===== src/rtl/mem_access_unit_pkg.sv =====
// Shared definitions for the MEM-stage load/store front end.
//   - register-write (load mode) codes consumed by the WB extension logic
//   - store-type codes as presented by the EX/MEM register
//   - FSM state encoding
//   - misalignment helper
package mem_access_unit_pkg;

    // Register-write / load-mode codes
    localparam logic [2:0] NOREGWRITE = 3'd0;
    localparam logic [2:0] LB         = 3'd1;
    localparam logic [2:0] LH         = 3'd2;
    localparam logic [2:0] LW         = 3'd3;
    localparam logic [2:0] LBU        = 3'd4;
    localparam logic [2:0] LHU        = 3'd5;

    // Store-type codes
    localparam logic [1:0] STORE_NONE = 2'b00;
    localparam logic [1:0] STORE_SB   = 2'b01;
    localparam logic [1:0] STORE_SH   = 2'b10;
    localparam logic [1:0] STORE_SW   = 2'b11;

    // Wait counter width; covers MAX_WAIT up to 1023
    localparam int WAIT_W = 10;

    typedef enum logic {
        ST_IDLE = 1'b0,
        ST_BUSY = 1'b1
    } state_t;

    // Halfword ops need addr[0]==0, word ops need addr[1:0]==0.
    // The store type decides the access size whenever the op is a store.
    function automatic logic op_misaligned(input logic       is_store,
                                           input logic [1:0] store_type,
                                           input logic [2:0] load_type,
                                           input logic [1:0] byte_off);
        logic is_half;
        logic is_word;
        is_half = is_store ? (store_type == STORE_SH) : (load_type == LH || load_type == LHU);
        is_word = is_store ? (store_type == STORE_SW) : (load_type == LW);
        return (is_half && byte_off[0]) || (is_word && byte_off != 2'b00);
    endfunction

endpackage


===== src/rtl/mem_access_unit_store_lane_align.sv =====
// store_lane_align: combinational byte-lane steering for stores.
//   i_store_type : STORE_NONE/SB/SH/SW
//   i_byte_off   : ex_addr[1:0]
//   i_wdata      : rs2 store data
//   o_we         : per-byte write enables (0 for loads / no store)
//   o_wdata      : store data replicated across lanes
module store_lane_align
    import mem_access_unit_pkg::*;
(
    input  logic [1:0]  i_store_type,
    input  logic [1:0]  i_byte_off,
    input  logic [31:0] i_wdata,
    output logic [3:0]  o_we,
    output logic [31:0] o_wdata
);

    always_comb begin
        o_we    = 4'b0000;
        o_wdata = i_wdata;
        case (i_store_type)
            STORE_SB: begin
                o_we    = 4'b0001 << i_byte_off;
                o_wdata = {4{i_wdata[7:0]}};
            end
            STORE_SH: begin
                o_we    = 4'b0011 << i_byte_off;
                o_wdata = {2{i_wdata[15:0]}};
            end
            STORE_SW: begin
                o_we    = 4'b1111;
                o_wdata = i_wdata;
            end
            default: begin
                o_we    = 4'b0000;
                o_wdata = i_wdata;
            end
        endcase
    end

endmodule


===== src/rtl/mem_access_unit.sv =====
// mem_access_unit: MEM-stage load/store front end.
// Takes one op from EX/MEM, runs a req/ready access to a word-addressed data
// memory, stalls upstream while the access is outstanding and hands the raw
// word plus byte select / load mode to the WB extension logic.
// Ports:
//   i_clk, i_rst_n                : clock, async active-low reset
//   i_ex_*                        : op from EX/MEM (valid, addr, wdata, store/load type, rd)
//   o_stall_out                   : hold upstream pipeline
//   o_mem_req/addr/we/wdata       : memory request, held stable while BUSY
//   i_mem_ready, i_mem_rdata      : memory completion and read word
//   o_wb_valid/data/byte_sel/regwrite/rd : one-cycle completion to WB
//   o_misalign_exc, o_bus_err     : one-cycle exception pulses
module mem_access_unit
    import mem_access_unit_pkg::*;
#(
    parameter int MAX_WAIT = 255
) (
    input  logic        i_clk,
    input  logic        i_rst_n,
    input  logic        i_ex_valid,
    input  logic [31:0] i_ex_addr,
    input  logic [31:0] i_ex_wdata,
    input  logic [1:0]  i_ex_store_type,
    input  logic [2:0]  i_ex_load_type,
    input  logic [4:0]  i_ex_rd,
    output logic        o_stall_out,
    output logic        o_mem_req,
    output logic [31:0] o_mem_addr,
    output logic [3:0]  o_mem_we,
    output logic [31:0] o_mem_wdata,
    input  logic        i_mem_ready,
    input  logic [31:0] i_mem_rdata,
    output logic        o_wb_valid,
    output logic [31:0] o_wb_data,
    output logic [1:0]  o_wb_byte_sel,
    output logic [2:0]  o_wb_regwrite,
    output logic [4:0]  o_wb_rd,
    output logic        o_misalign_exc,
    output logic        o_bus_err
);

    localparam logic [WAIT_W-1:0] WAIT_LAST = WAIT_W'(MAX_WAIT - 1);

    state_t              r_state, w_next_state;
    logic [WAIT_W-1:0]   r_wait;
    logic                r_is_store;
    logic                r_mem_req;
    logic [31:0]         r_mem_addr;
    logic [3:0]          r_mem_we;
    logic [31:0]         r_mem_wdata;
    logic                r_wb_valid;
    logic [31:0]         r_wb_data;
    logic [1:0]          r_wb_byte_sel;
    logic [2:0]          r_wb_regwrite;
    logic [4:0]          r_wb_rd;
    logic                r_misalign;
    logic                r_bus_err;

    logic                w_is_store;
    logic                w_is_load;
    logic                w_op;
    logic                w_mis;
    logic                w_accept;
    logic                w_misalign;
    logic                w_timeout;
    logic [3:0]          w_we;
    logic [31:0]         w_wdata;

    // Store type wins over load type when both are set
    assign w_is_store = (i_ex_store_type != STORE_NONE);
    assign w_is_load  = !w_is_store && (i_ex_load_type != NOREGWRITE);
    assign w_op       = i_ex_valid && (w_is_store || w_is_load);
    assign w_mis      = op_misaligned(w_is_store, i_ex_store_type, i_ex_load_type, i_ex_addr[1:0]);

    // Ops arriving while BUSY are the same op held by the stall, so only IDLE looks at them
    assign w_accept   = (r_state == ST_IDLE) && w_op && !w_mis;
    assign w_misalign = (r_state == ST_IDLE) && w_op &&  w_mis;

    // Last allowed BUSY cycle without ready; a ready in this cycle still completes
    assign w_timeout  = (r_state == ST_BUSY) && !i_mem_ready && (r_wait == WAIT_LAST);

    store_lane_align u_align (
        .i_store_type (i_ex_store_type),
        .i_byte_off   (i_ex_addr[1:0]),
        .i_wdata      (i_ex_wdata),
        .o_we         (w_we),
        .o_wdata      (w_wdata)
    );

    always_ff @(posedge i_clk or negedge i_rst_n) begin
        if (!i_rst_n) r_state <= ST_IDLE;
        else          r_state <= w_next_state;
    end

    always_comb begin
        w_next_state = r_state;
        o_stall_out  = 1'b0;
        case (r_state)
            ST_IDLE: begin
                if (w_accept) begin
                    w_next_state = ST_BUSY;
                    o_stall_out  = 1'b1;
                end
            end
            ST_BUSY: begin
                o_stall_out = !i_mem_ready;
                if (i_mem_ready || w_timeout) w_next_state = ST_IDLE;
            end
            default: w_next_state = ST_IDLE;
        endcase
        // Nothing can be accepted while reset is held, so never stall upstream then
        if (!i_rst_n) o_stall_out = 1'b0;
    end

    always_ff @(posedge i_clk or negedge i_rst_n) begin
        if (!i_rst_n) begin
            r_wait        <= '0;
            r_is_store    <= 1'b0;
            r_mem_req     <= 1'b0;
            r_mem_addr    <= '0;
            r_mem_we      <= '0;
            r_mem_wdata   <= '0;
            r_wb_valid    <= 1'b0;
            r_wb_data     <= '0;
            r_wb_byte_sel <= '0;
            r_wb_regwrite <= NOREGWRITE;
            r_wb_rd       <= '0;
            r_misalign    <= 1'b0;
            r_bus_err     <= 1'b0;
        end else begin
            r_wb_valid <= 1'b0;
            r_misalign <= 1'b0;
            r_bus_err  <= 1'b0;

            if (w_misalign) r_misalign <= 1'b1;

            if (w_accept) begin
                r_mem_req     <= 1'b1;
                r_mem_addr    <= {i_ex_addr[31:2], 2'b00};
                r_mem_we      <= w_we;
                r_mem_wdata   <= w_wdata;
                r_wait        <= '0;
                r_is_store    <= w_is_store;
                r_wb_byte_sel <= i_ex_addr[1:0];
                r_wb_regwrite <= w_is_store ? NOREGWRITE : i_ex_load_type;
                r_wb_rd       <= i_ex_rd;
            end

            if (r_state == ST_BUSY) begin
                if (i_mem_ready) begin
                    r_mem_req  <= 1'b0;
                    r_wb_valid <= 1'b1;
                    r_wb_data  <= r_is_store ? 32'h0 : i_mem_rdata;
                end else if (w_timeout) begin
                    r_mem_req <= 1'b0;
                    r_bus_err <= 1'b1;
                end else begin
                    r_wait <= r_wait + 1'b1;
                end
            end
        end
    end

    assign o_mem_req      = r_mem_req;
    assign o_mem_addr     = r_mem_addr;
    assign o_mem_we       = r_mem_we;
    assign o_mem_wdata    = r_mem_wdata;
    assign o_wb_valid     = r_wb_valid;
    assign o_wb_data      = r_wb_data;
    assign o_wb_byte_sel  = r_wb_byte_sel;
    assign o_wb_regwrite  = r_wb_regwrite;
    assign o_wb_rd        = r_wb_rd;
    assign o_misalign_exc = r_misalign;
    assign o_bus_err      = r_bus_err;

endmodule


===== config.mk =====
export PLATFORM = asap7
export DESIGN_NAME = mem_access_unit
export DESIGN_NICKNAME = d
export VERILOG_FILES = /design/src/rtl/mem_access_unit_pkg.sv /design/src/rtl/mem_access_unit_store_lane_align.sv /design/src/rtl/mem_access_unit.sv
export SDC_FILE = /design/constraint.sdc
export NUM_CORES = 1
export LEC_CHECK = 0
export ABC_AREA = 0
export BUFFER_PORTS_ARGS = -buffer_cell BUFx4_ASAP7_75t_R
export CORE_MARGIN = 3
export CORE_UTILIZATION = 40
export CORNER = WC
export CTS_BUF_LIST = BUFx16f_ASAP7_75t_R
export DETAILED_ROUTE_END_ITERATION = 16
export GPL_TIMING_DRIVEN = 1
export PLACE_DENSITY_LB_ADDON = 0.08
export SYNTH_ARGS = -nofsm -noshare
export SYNTH_HDL_FRONTEND = slang
export SYNTH_HIERARCHICAL = 1
export SYNTH_MINIMUM_KEEP_SIZE = 0
export SYNTH_SLANG_ARGS = --single-unit

===== constraint.sdc =====
# times in ps, capacitances in fF
create_clock -name i_clk -period 680 [get_ports i_clk]
set_clock_uncertainty 10 [all_clocks]
set_input_delay 68 -clock i_clk [delete_from_list [all_inputs] [get_ports i_clk]]
set_output_delay 68 -clock i_clk [all_outputs]
set_load 2 [all_outputs]

==> impl_summary.txt, run 1 <==
----------------------------------------------------
[Status]
  Run status ... complete, no violations

[Setup path]
  Highest net fanout along the worst path ... 22
  Nature of the critical path startpoint ... input port
  Arr. time, crit path ... 433 ps
  Number of cells on the worst reg-to-reg path ... 5
  CP Class ... in2out
  Start of the worst register-to-register path ... r_wait[4]
  Endpoint of the worst register-to-register path ... r_wait[8]
  Launching element of the worst setup path ... i_ex_store_type[1]
  Critical Path End Type ... output port
  Register-to-register path setup slack ... 177 ps
  Required time of the critical path ... 602 ps

[Logic synthesis]
  Post-Syn Area per Cell ... around 0.13 µm²
  Fraction of synthesized cell area in xor and xnor cells ... 0.357%
  Compound-cell area share of the yosys netlist ... 18.6%
  Number of distinct library cells after synthesis ... 37
  YS warnings ... 33
  Top cell type by total area after synthesis ... DFFASRHQNx1_ASAP7_75t_R
  Post-synthesis sequential element count ... 124
  Biggest area contributors in the synthesized netlist ... DFFASRHQNx1_ASAP7_75t_R 50%, AO21x1_ASAP7_75t_R 13%, AND3x1_ASAP7_75t_R 11%
  Basic-gate share of the synthesized area counting and, or, nand and nor cells ... 18.0%
  Asr flop ratio synth ... 100%
  Largest family of logic cells by synthesized area ... compound AO/OA/AOI/OAI gates
  Share of synthesized cell area in full adder, half adder and majority cells ... 0%
  Synth Instances ... 701
  Share of synthesized area occupied by flip-flops and latches ... 50.0%
  Mapped Area ... 94.0 µm²
  Most common flop cell mapped by yosys ... DFFASRHQNx1_ASAP7_75t_R
  Area share of the leading cell type in the synthesized netlist ... between 50% and 60%

[Detailed routing]
  Total Wirelength ... between 2000 and 3000 µm
  Residual DRC count ... 0
  Mean number of vias per cell ... 6.45
  Wl on M2 ... 992 µm
  Detailed-route via count ... roughly 7,400
  Average wire per cell in the routed design ... approximately 2.5 µm
  Violation count after the first detailed-routing iteration ... 195
  M3 layer wire length in the routed design ... 1140 µm
  TritonRoute pass-1 iters ... 4
  Top routing layer in use ... M5
  M4 WL post-DR ... 436 µm
  Number of nets with antenna violations after detailed routing ... 0

[Global route]
  Number of global-route vias before repair ... ~6,700
  Pin count of the biggest net entering global routing ... 61
  Wire length of the first global-routing pass ... 4080 µm
  Total Routing Usage GR ... under 10%
  Total grt overflow ... 0

[Hold path]
  Worst Hold Class ... in2async

[CTS]
  Clock tree from TritonCTS ... done
  # Post-CTS Setup Buffers ... 0
  Reg clk slew, reported paths ... 17 ps
  Cts-stage hold buffer count ... 1
  Clock root buffer ... BUFx16f_ASAP7_75t_R
  CTS Buffer Depth ... 2
  Number of buffers created by CTS ... 17
  Insertion delay to the later sink of the worst-skew pair ... 84 ps
  Cells resized by post-CTS repair ... 0
  Number of clock sinks ... about 120
  H-tree depth reported by CTS ... 4

[Power and ir drop]
  Switching part of the total ... between 30% and 40%
  Max VDD drop ... ~2700 µV
  Cell leakage power ... roughly 1400 nW
  Flop pwr share ... 31.0%
  Clock share of power ... 34.7%
  Internal power ... between 0.4 and 0.5 mW
  Power dissipated by switching net loads ... 0.215 mW
  Power density cells ... approximately 5200 nW/µm²
  Share of power burned in combinational logic ... 34.2%

[Cells and area]
  Layout cell share with drive strength beyond 1 ... 31.5%
  Commonest cells after routing, fill and taps aside ... 221 x BUFx4_ASAP7_75t_R, 137 x INVx1_ASAP7_75t_R, 135 x AO21x1_ASAP7_75t_R
  Most common cell after layout, fill and taps aside ... BUFx4_ASAP7_75t_R
  NumNets Final ... 1,128
  Antenna diode instance count ... 0
  Signed area change from the synthesized netlist to the final layout ... 35.9%
  Fin area ... 128 µm²
  Fill cell total of the finished layout ... around 1,300
  Final core utilization ... 56.2%

[Floorplanning]
  Number of top-level pins ... 225
  Chip height ... 21.3 µm
  DIE WIDTH ... 21.3 µm
  Initial Util ... around 41%
  Number of core rows ... 55
  Area of the core ... 227 µm²
  Die Outline Area ... 455 µm²

[Run]
  # Max-Cap Violations ... 0

[Timing]
  Hold Fails Final Rpt ... 0
  Setup TNS after final layout ... 0 ps
  Slew Limit Headroom ... 27.3%
  Transition time at the pin with the least slew margin ... about 230 ps
  Final setup violating endpoints ... 0
  Unrepaired setup endpoints after global routing ... no
  Count of final max-slew check failures ... 0
  Post-route fraction of the period consumed by the critical path ... 75.1%
  Time the final worst path needs with I/O delays and setup ... 511 ps
  F_max ... 1960 MHz

[Place]
  Last weighted congestion value of the routability-driven placer ... 0.522
  Detail Placement HPWL ... ~2100 µm
  Port buffer count ... 222
  Post-place instance area ... 120 µm²

----------------------------------------------------
logic make-up after synthesis:
kind of cell / count (synthesis)
AO/OA/AOI/OAI: 183
XOR/XNOR: 2
buffers and inverters: 199
flip-flops: 124
other: 2
AND/OR/NAND/NOR: 191
state kept, by name, indices dropped and copies added, names as in the netlist, 2 cells and up:
signal,flops
o_wb_rd,5
o_mem_addr,30
o_mem_we,4
r_wait,10
o_wb_data,32
o_wb_byte_sel,2
o_wb_regwrite,3
o_mem_wdata,32
worst max path at each step:
stage	endpoint	slack [ps]	depth (start not counted)
CTS	o_stall_out	169	7
global placement	r_wait[8]	134	7
global route	o_stall_out	156	7
detailed placement	r_wait[8]	131	7
floorplan	r_wait[8]	223	6
finish	o_stall_out	169	7
power groups by stage:
stage	registers (mW)	logic (mW)	clock network [mW]
after floorplan	0.208	0.135	0
after global placement	0.209	0.233	0
after detailed placement	0.210	0.233	0
after CTS	0.208	0.234	0.235
after global routing	0.210	0.244	0.242
final	0.208	0.229	0.232
cell usage after synthesis, types with 4 or more instances:
library cell	number
AND3x1_ASAP7_75t_R	117
AO21x2_ASAP7_75t_R	8
INVx1_ASAP7_75t_R	137
AO21x1_ASAP7_75t_R	135
BUFx12f_ASAP7_75t_R	5
AOI21x1_ASAP7_75t_R	11
BUFx2_ASAP7_75t_R	42
DFFASRHQNx1_ASAP7_75t_R	124
BUFx4f_ASAP7_75t_R	4
BUFx6f_ASAP7_75t_R	4
NOR2x1_ASAP7_75t_R	19
OA21x2_ASAP7_75t_R	6
BUFx3_ASAP7_75t_R	5
OA211x2_ASAP7_75t_R	10
NAND2x1_ASAP7_75t_R	17
AND2x2_ASAP7_75t_R	22
per-stage QoR:
stage	worst slack, ps	hold slack (ps)	cells	power, mW
after floorplan	223	29.8	825	0.342
after global placement	134	89.1	1108	0.442
after detailed placement	131	88.3	1108	0.443
after CTS	169	20.4	1141	0.677
after global routing	156	17.5	1141	0.696
final	169	16.5	1141	0.669
worst max-delay path, stage by stage:
cell,delay (ps)
BUFx4_ASAP7_75t_R,66
NOR2x1_ASAP7_75t_R,57
AND2x2_ASAP7_75t_R,46
OA33x2_ASAP7_75t_R,66
AND2x2_ASAP7_75t_R,44
OA21x2_ASAP7_75t_R,39
BUFx4_ASAP7_75t_R,42
final cells by class:
type	instances	area, µm²	area share [%]
sequential	124	47.0	36.8
multi-input combinational	376	34.7	27.2
timing repair buffer	235	23.8	18.6
inverter	138	6.14	4.81
tie	126	5.51	4.32
clock buffer	17	5.45	4.27
tap	110	3.21	2.51
clock inverter	15	1.84	1.44
per-layer routing:
metal	track usage, %	up-vias
M1	-	2768
M2	14.7	4010
M3	12.3	438
M4	5.66	141
M5	3.66	0
M6	0	0
M7	0	-
(Power assumes the default switching activity.)
==> run 2, diff against run 1 <==
==> constraint.sdc (replaced) <==
# times in ps, capacitances in fF
create_clock -name i_clk -period 490 [get_ports i_clk]
set_clock_uncertainty 10 [all_clocks]
set_input_delay 49 -clock i_clk [delete_from_list [all_inputs] [get_ports i_clk]]
set_output_delay 49 -clock i_clk [all_outputs]
set_load 2 [all_outputs]
==> run 2 against run 1 <==
- critical path depth down 2
- combinational power up 40%
- hold slack worse by 10 ps
- sequential share of layout area down 0.075 points
- cell area up 0.21%
- die area unchanged
- first-iteration DRC count up 7.7%
- global-route usage down 0.12 points
- non-clock buffer count up 11
- largest cell class unchanged
- largest power group is now combinational logic
==> impl_summary.txt, run 2 (same netlist as run 1, synthesis figures left out) <==
----------------------------------------------------
[Floorplanning]
  Initial Util ... 41.4% (unchanged)
  Chip height ... 21.3 µm (unchanged)
  Number of core rows ... 55 (unchanged)
  Die Outline Area ... 455 µm² (unchanged)
  DIE WIDTH ... 21.3 µm (unchanged)
  Area of the core ... 227 µm² (unchanged)
  Number of top-level pins ... 225 (unchanged)

[Run]
  # Max-Cap Violations ... 0 (unchanged)

[CTS]
  Number of clock sinks ... 124 (unchanged)
  Number of buffers created by CTS ... 17 (unchanged)
  Cells resized by post-CTS repair ... 0 (unchanged)
  Clock tree from TritonCTS ... done
  Reg clk slew, reported paths ... 16 ps (about the same)
  Clock root buffer ... BUFx16f_ASAP7_75t_R
  CTS Buffer Depth ... 2 (unchanged)
  # Post-CTS Setup Buffers ... 0 (unchanged)
  H-tree depth reported by CTS ... 4 (unchanged)
  Insertion delay to the later sink of the worst-skew pair ... 81 ps (-3 ps)

[Setup path]
  CP Class ... reg2reg
  Arr. time, crit path ... 492 ps (+60 ps)
  Endpoint of the worst register-to-register path ... r_wait[8]
  Number of cells on the worst reg-to-reg path ... 5 (unchanged)
  Highest net fanout along the worst path ... 7 (-68%)
  Start of the worst register-to-register path ... r_wait[7]
  Required time of the critical path ... 526 ps (-76 ps)
  Crit path to ... r_wait[8]
  Critical Path End Type ... flop
  Nature of the critical path startpoint ... flop
  Register-to-register path setup slack ... 34 ps (-143 ps)
  Launching element of the worst setup path ... r_wait[7]

[Global route]
  Wire length of the first global-routing pass ... 4040 µm (-0.91%)
  Pin count of the biggest net entering global routing ... 50 (-18%)
  Total grt overflow ... 0 (unchanged)
  Most used routing layer in global routing ... M2
  Number of global-route vias before repair ... 6,749 (+1.1%)
  Grt M4 use ... 5.55% (-0.11 points)
  M3 capacity usage during global routing ... 12.4% (+0.12 points)
  M2 Use GR ... 14.0% (-0.74 points)
  Total Routing Usage GR ... 7.15% (-0.12 points)

[Timing]
  F_max ... around 2200 MHz
  Slew Limit Headroom ... 30.9% (+3.6 points)
  Transition time at the pin with the least slew margin ... 221 ps (-11.6 ps)
  Worst path setup slack after routing ... 33.8 ps (-136 ps)
  Final setup violating endpoints ... 0 (unchanged)
  Post-route fraction of the period consumed by the critical path ... 93.1%
  Unrepaired setup endpoints after global routing ... no
  Count of final max-slew check failures ... 0 (unchanged)
  Time the final worst path needs with I/O delays and setup ... 456 ps
  Hold Fails Final Rpt ... 0 (unchanged)
  Setup TNS after final layout ... 0 ps (unchanged)

[Cells and area]
  Signed area change from the synthesized netlist to the final layout ... 36.1%
  NumNets Final ... 1,139 (+0.98%)
  Most common cell after layout, fill and taps aside ... BUFx4_ASAP7_75t_R
  Fin area ... 128 µm² (+0.21%)
  Commonest cells after routing, fill and taps aside ... 221 x BUFx4_ASAP7_75t_R, 137 x INVx1_ASAP7_75t_R, 135 x AO21x1_ASAP7_75t_R
  Antenna diode instance count ... 0 (unchanged)
  Layout cell share with drive strength beyond 1 ... 32.2% (+0.66 points)

[Power and ir drop]
  Sum of internal, switching and leakage power ... 0.918 mW (+37%)
  Max VDD drop ... 3210 µV (+18%)
  Cell leakage power ... 1430 nW (+0.92%)
  Power density cells ... 7180 nW/µm² (+37%)

[Place]
  Last weighted congestion value of the routability-driven placer ... 0.539 (+3.2%)
  Detail Placement HPWL ... 2140 µm (+0.62%)
  Post-Place Setup Slack ... 39.3 ps (-91.8 ps)
  Post-place instance area ... 121 µm² (+0.69%)
  Port buffer count ... 222 (unchanged)

[Detailed routing]
  Mean number of vias per cell ... 6.42 (-0.42%)
  Violation count after the first detailed-routing iteration ... 210 (+7.7%)
  TritonRoute pass-1 iters ... 4 (unchanged)
  Total Wirelength ... 2760 µm (-1.7%)
  Number of nets with antenna violations after detailed routing ... 0 (unchanged)
  Residual DRC count ... 0 (unchanged)
  Detailed-route via count ... 7,390 (+0.45%)
  Average wire per cell in the routed design ... 2.39 µm (-2.5%)

[Hold path]
  Worst Hold Class ... in2reg

[Status]
  Run status ... complete, no violations

----------------------------------------------------
-- run 2: repair_timing --
item | 4_1_cts | 5_1_grt
hold buffers | 1 | 1
endpoints found under the setup margin | 0 | 0
hold endpoints to repair | 42 | 2
-- run 2: through the flow --
step | utilization, % | hold slack, ps | instances
after floorplan | - | 10.8 | 825
after global placement | 53.4 | 66.6 | 1118
after detailed placement | 53.4 | 67.3 | 1118
after CTS | 56.3 | 0.668 | 1150
after global routing | 56.4 | 1.92 | 1151
final | 56.4 | 6.06 | 1151
-- run 2: layer usage --
metal	vias up	wire length, µm
M3	451	1140
M6	0	0
M4	146	442
M7	-	0
M2	4004	944
M1	2789	-
M5	0	230
-- run 2: area by class of cell --
class                           count  area (µm²)
Tie cell                          126        5.51
Clock buffer                       17        5.45
Sequential cell                   124        47.0
Tap cell                          110        3.21
Multi-Input combinational cell    376        34.7
Inverter                          138        6.14
Fill cell                        1289        99.0
Clock inverter                     14        1.20
Timing Repair Buffer              246        24.7
-- run 2: where the power goes --
part / total, mW / internal (mW) / leakage, nW / switching, mW
Clock: 0.312 / 0.196 / 139 / 0.116
Combinational: 0.321 / 0.163 / 1020 / 0.157
Sequential: 0.286 / 0.268 / 268 / 0.0178
Total: 0.918 / 0.627 / 1430 / 0.290
-- run 2: worst min-delay path by stage --
stage | from | end | slack [ps] | depth (start not counted)
finish | i_ex_addr[2] | o_mem_addr[2] | 6 | 2
global route | i_ex_addr[2] | o_mem_addr[2] | 2 | 2
CTS | i_rst_n | o_wb_data[2] | 0.7 | 2
detailed placement | i_rst_n | o_wb_data[2] | 67 | 1
global placement | i_rst_n | o_wb_data[2] | 67 | 1
floorplan | i_rst_n | o_bus_err | 11 | 0
-- run 2: critical path: stages, from the launching register on --
cell	delay (ps)
DFFASRHQNx1_ASAP7_75t_R	103
OR4x1_ASAP7_75t_R	72
OR5x1_ASAP7_75t_R	92
NAND2x1_ASAP7_75t_R	58
AND2x2_ASAP7_75t_R	46
AO221x2_ASAP7_75t_R	40
==> run 3, diff against run 2 <==
--- a/config.mk
+++ b/config.mk
@@ -14,6 +14,7 @@
 export DETAILED_ROUTE_END_ITERATION = 16
 export GPL_TIMING_DRIVEN = 1
 export PLACE_DENSITY_LB_ADDON = 0.08
+export REMOVE_ABC_BUFFERS = 1
 export SYNTH_ARGS = -nofsm -noshare
 export SYNTH_HDL_FRONTEND = slang
 export SYNTH_HIERARCHICAL = 1
==> run 3 against run 2 <==
- sequential power about the same
- maximum frequency up 2.0%
- global-route usage is essentially flat
- hold slack better by 5.4 ps
- count of clock-buffer cells in the layout stayed put
- highest routed layer unchanged
- utilization increased by 0.12 points
- flip-flop and latch count unchanged
- worst setup slack better by 9.0 ps
- clock power about the same
- non-clock buffer count increased by 4
- critical path depth is the same
- first-iteration DRC count grew 28%
==> impl_summary.txt, run 3 (same netlist as run 1, synthesis figures left out) <==
----------------------------------------------------
[Setup path]
  Endpoint of the worst register-to-register path ... r_wait[8]
  Highest net fanout along the worst path ... 7 (unchanged)
  CP Class ... reg2reg
  Launching element of the worst setup path ... r_wait[4]
  Number of cells on the worst reg-to-reg path ... 5 (unchanged)
  Start of the worst register-to-register path ... r_wait[4]
  Nature of the critical path startpoint ... flop
  Number of buffers and inverters on the critical path ... 0 (unchanged)
  Max stage delay on crit path ... 93 ps (-10 ps)
  Required time of the critical path ... 525 ps (about the same)
  Critical Path End Type ... flop
  Arr. time, crit path ... 482 ps (-10 ps)
  Slowest-stage cell, CP ... OR5x1_ASAP7_75t_R
  Category of cells accounting for the largest share of critical-path delay ... simple AND/OR/NAND/NOR gates
  List of cells traversed by the critical path ... OR4x1 > OR5x1 > NAND2x1 > AND2x2 > AO221x2
  Register-to-register path setup slack ... 43 ps (+9 ps)

[Timing]
  Unrepaired setup endpoints after global routing ... no
  Hold slack ... 11.4 ps (+5.39 ps)
  Post-route fraction of the period consumed by the critical path ... 91.3% (-1.8 points)
  Transition time at the pin with the least slew margin ... 208 ps (-12.8 ps)
  Hold Fails Final Rpt ... 0 (unchanged)
  Slew Limit Headroom ... 34.9% (+4.0 points)
  Time the final worst path needs with I/O delays and setup ... 447 ps (-9.05 ps)
  Worst path setup slack after routing ... 42.8 ps (+9.04 ps)
  Final setup violating endpoints ... 0 (unchanged)
  Setup TNS after final layout ... 0 ps (unchanged)
  Count of final max-slew check failures ... 0 (unchanged)
  F_max ... 2240 MHz (+2.0%)

[Hold path]
  End point of the most critical hold path ... o_bus_err
  Cells on Worst Hold Path ... 3 (+1)
  Hold Startpoint ... i_mem_ready
  Worst Hold Class ... in2reg

[Power and ir drop]
  Cell leakage power ... 1430 nW (+0.25%)
  Clock share of power ... 34.0% (about the same)
  Power dissipated by switching net loads ... 0.292 mW (+0.76%)
  Max VDD drop ... 3100 µV (-3.3%)
  Switching part of the total ... 31.8% (+0.17 points)
  Internal power ... 0.627 mW (about the same)
  Power density cells ... 7180 nW/µm² (about the same)
  Share of power burned in combinational logic ... 34.8% (about the same)
  Sum of internal, switching and leakage power ... 0.921 mW (+0.23%)
  Flop pwr share ... 31.1% (about the same)

[Floorplanning]
  Chip height ... 21.3 µm (unchanged)
  Initial Util ... 41.4% (unchanged)
  Number of top-level pins ... 225 (unchanged)
  DIE WIDTH ... 21.3 µm (unchanged)
  Die Outline Area ... 455 µm² (unchanged)
  Number of core rows ... 55 (unchanged)
  Area of the core ... 227 µm² (unchanged)

[Place]
  Last weighted congestion value of the routability-driven placer ... 0.532 (-1.2%)
  Detail Placement HPWL ... 2100 µm (-1.6%)
  Port buffer count ... 222 (unchanged)
  Placed Instances ... 1,120 (+0.18%)
  Post-Place Setup Slack ... 39.2 ps (-0.0334 ps)
  Post-place instance area ... 121 µm² (about the same)

[CTS]
  Reg clk slew, reported paths ... 16 ps (about the same)
  Clock tree from TritonCTS ... done
  Clock root buffer ... BUFx16f_ASAP7_75t_R
  Insertion delay to the later sink of the worst-skew pair ... 80 ps (about the same)
  CTS Buffer Depth ... 2 (unchanged)
  # Post-CTS Setup Buffers ... 0 (unchanged)
  Number of clock sinks ... 124 (unchanged)
  Number of buffers created by CTS ... 17 (unchanged)
  H-tree depth reported by CTS ... 4 (unchanged)
  Cells resized by post-CTS repair ... 0 (unchanged)

[Cells and area]
  Fill cell total of the finished layout ... 1,295 (+0.47%)
  Layout cell share with drive strength beyond 1 ... 32.4% (+0.26 points)
  NumNets Final ... 1,143 (+0.35%)
  Post-layout instance count excluding filler cells ... 1,155 (+0.35%)
  Final core utilization ... 56.5% (+0.12 points)
  Most common cell after layout, fill and taps aside ... BUFx4_ASAP7_75t_R
  Antenna diode instance count ... 0 (unchanged)
  Commonest cells after routing, fill and taps aside ... 221 x BUFx4_ASAP7_75t_R, 137 x INVx1_ASAP7_75t_R, 135 x AO21x1_ASAP7_75t_R
  Signed area change from the synthesized netlist to the final layout ... 36.4%
  Fin area ... 128 µm² (+0.21%)

[Detailed routing]
  Detailed-route via count ... 7,403 (+0.18%)
  Mean number of vias per cell ... 6.41 (-0.17%)
  Average wire per cell in the routed design ... 2.39 µm (about the same)
  Residual DRC count ... 0 (unchanged)
  TritonRoute pass-1 iters ... 4 (unchanged)
  Number of nets with antenna violations after detailed routing ... 0 (unchanged)
  Violation count after the first detailed-routing iteration ... 269 (+28%)
  Total Wirelength ... 2760 µm (+0.25%)

[Run]
  # Max-Cap Violations ... 0 (unchanged)

[Global route]
  Number of global-route vias before repair ... 6,650 (-1.5%)
  Total Routing Usage GR ... 7.18% (+0.028 points)
  Wire length of the first global-routing pass ... 4040 µm (unchanged)
  Total grt overflow ... 0 (unchanged)
  Pin count of the biggest net entering global routing ... 61 (+22%)

[Status]
  Run status ... complete, no violations

----------------------------------------------------
-- run 3: tightest hold or removal path, stage by stage --
cell and delay [ps]:
BUFx4_ASAP7_75t_R 31, OR2x2_ASAP7_75t_R 30, NOR2x1_ASAP7_75t_R 12
-- run 3: timing repair --
action	CTS	global route
hold endpoints to repair	36	0
hold buffers	4	0
endpoints found under the setup margin	0	0
-- run 3: how the worst max path moves through the flow --
stage / endpoint / slack [ps] / cells after the start
floorplan: r_wait[8] / -486 / 4
global placement: o_mem_wdata[12] / 41 / 7
global route: r_wait[8] / 33 / 5
CTS: r_wait[5] / 43 / 5
finish: r_wait[8] / 43 / 5
detailed placement: o_mem_addr[2] / 39 / 7
-- run 3: layout make-up --
type	count	area [µm²]	area share [%]
clock buffers	17	5.45	4.25
clock inverters	14	1.20	0.933
inverters	138	6.14	4.79
multi-input cells	376	34.7	27.1
flip-flops and latches	124	47.0	36.7
well taps	110	3.21	2.50
tie cells	126	5.51	4.30
repair buffers	250	24.9	19.4
-- run 3: per-layer routing --
layer	global-route usage (%)	wire length, µm	vias up
M6	0	0	0
M5	3.83	233	0
M4	5.50	426	148
M3	12.2	1140	436
M2	14.4	965	4022
M7	0	0	-
M1	-	-	2797
-- run 3: power groups by stage --
stage                     logic (mW)  clock network [mW]  registers (mW)
after floorplan                0.168                   0           0.292
after global placement         0.326                   0           0.289
after detailed placement       0.326                   0           0.290
after CTS                      0.328               0.317           0.287
after global routing           0.341               0.326           0.289
final                          0.321               0.313           0.287
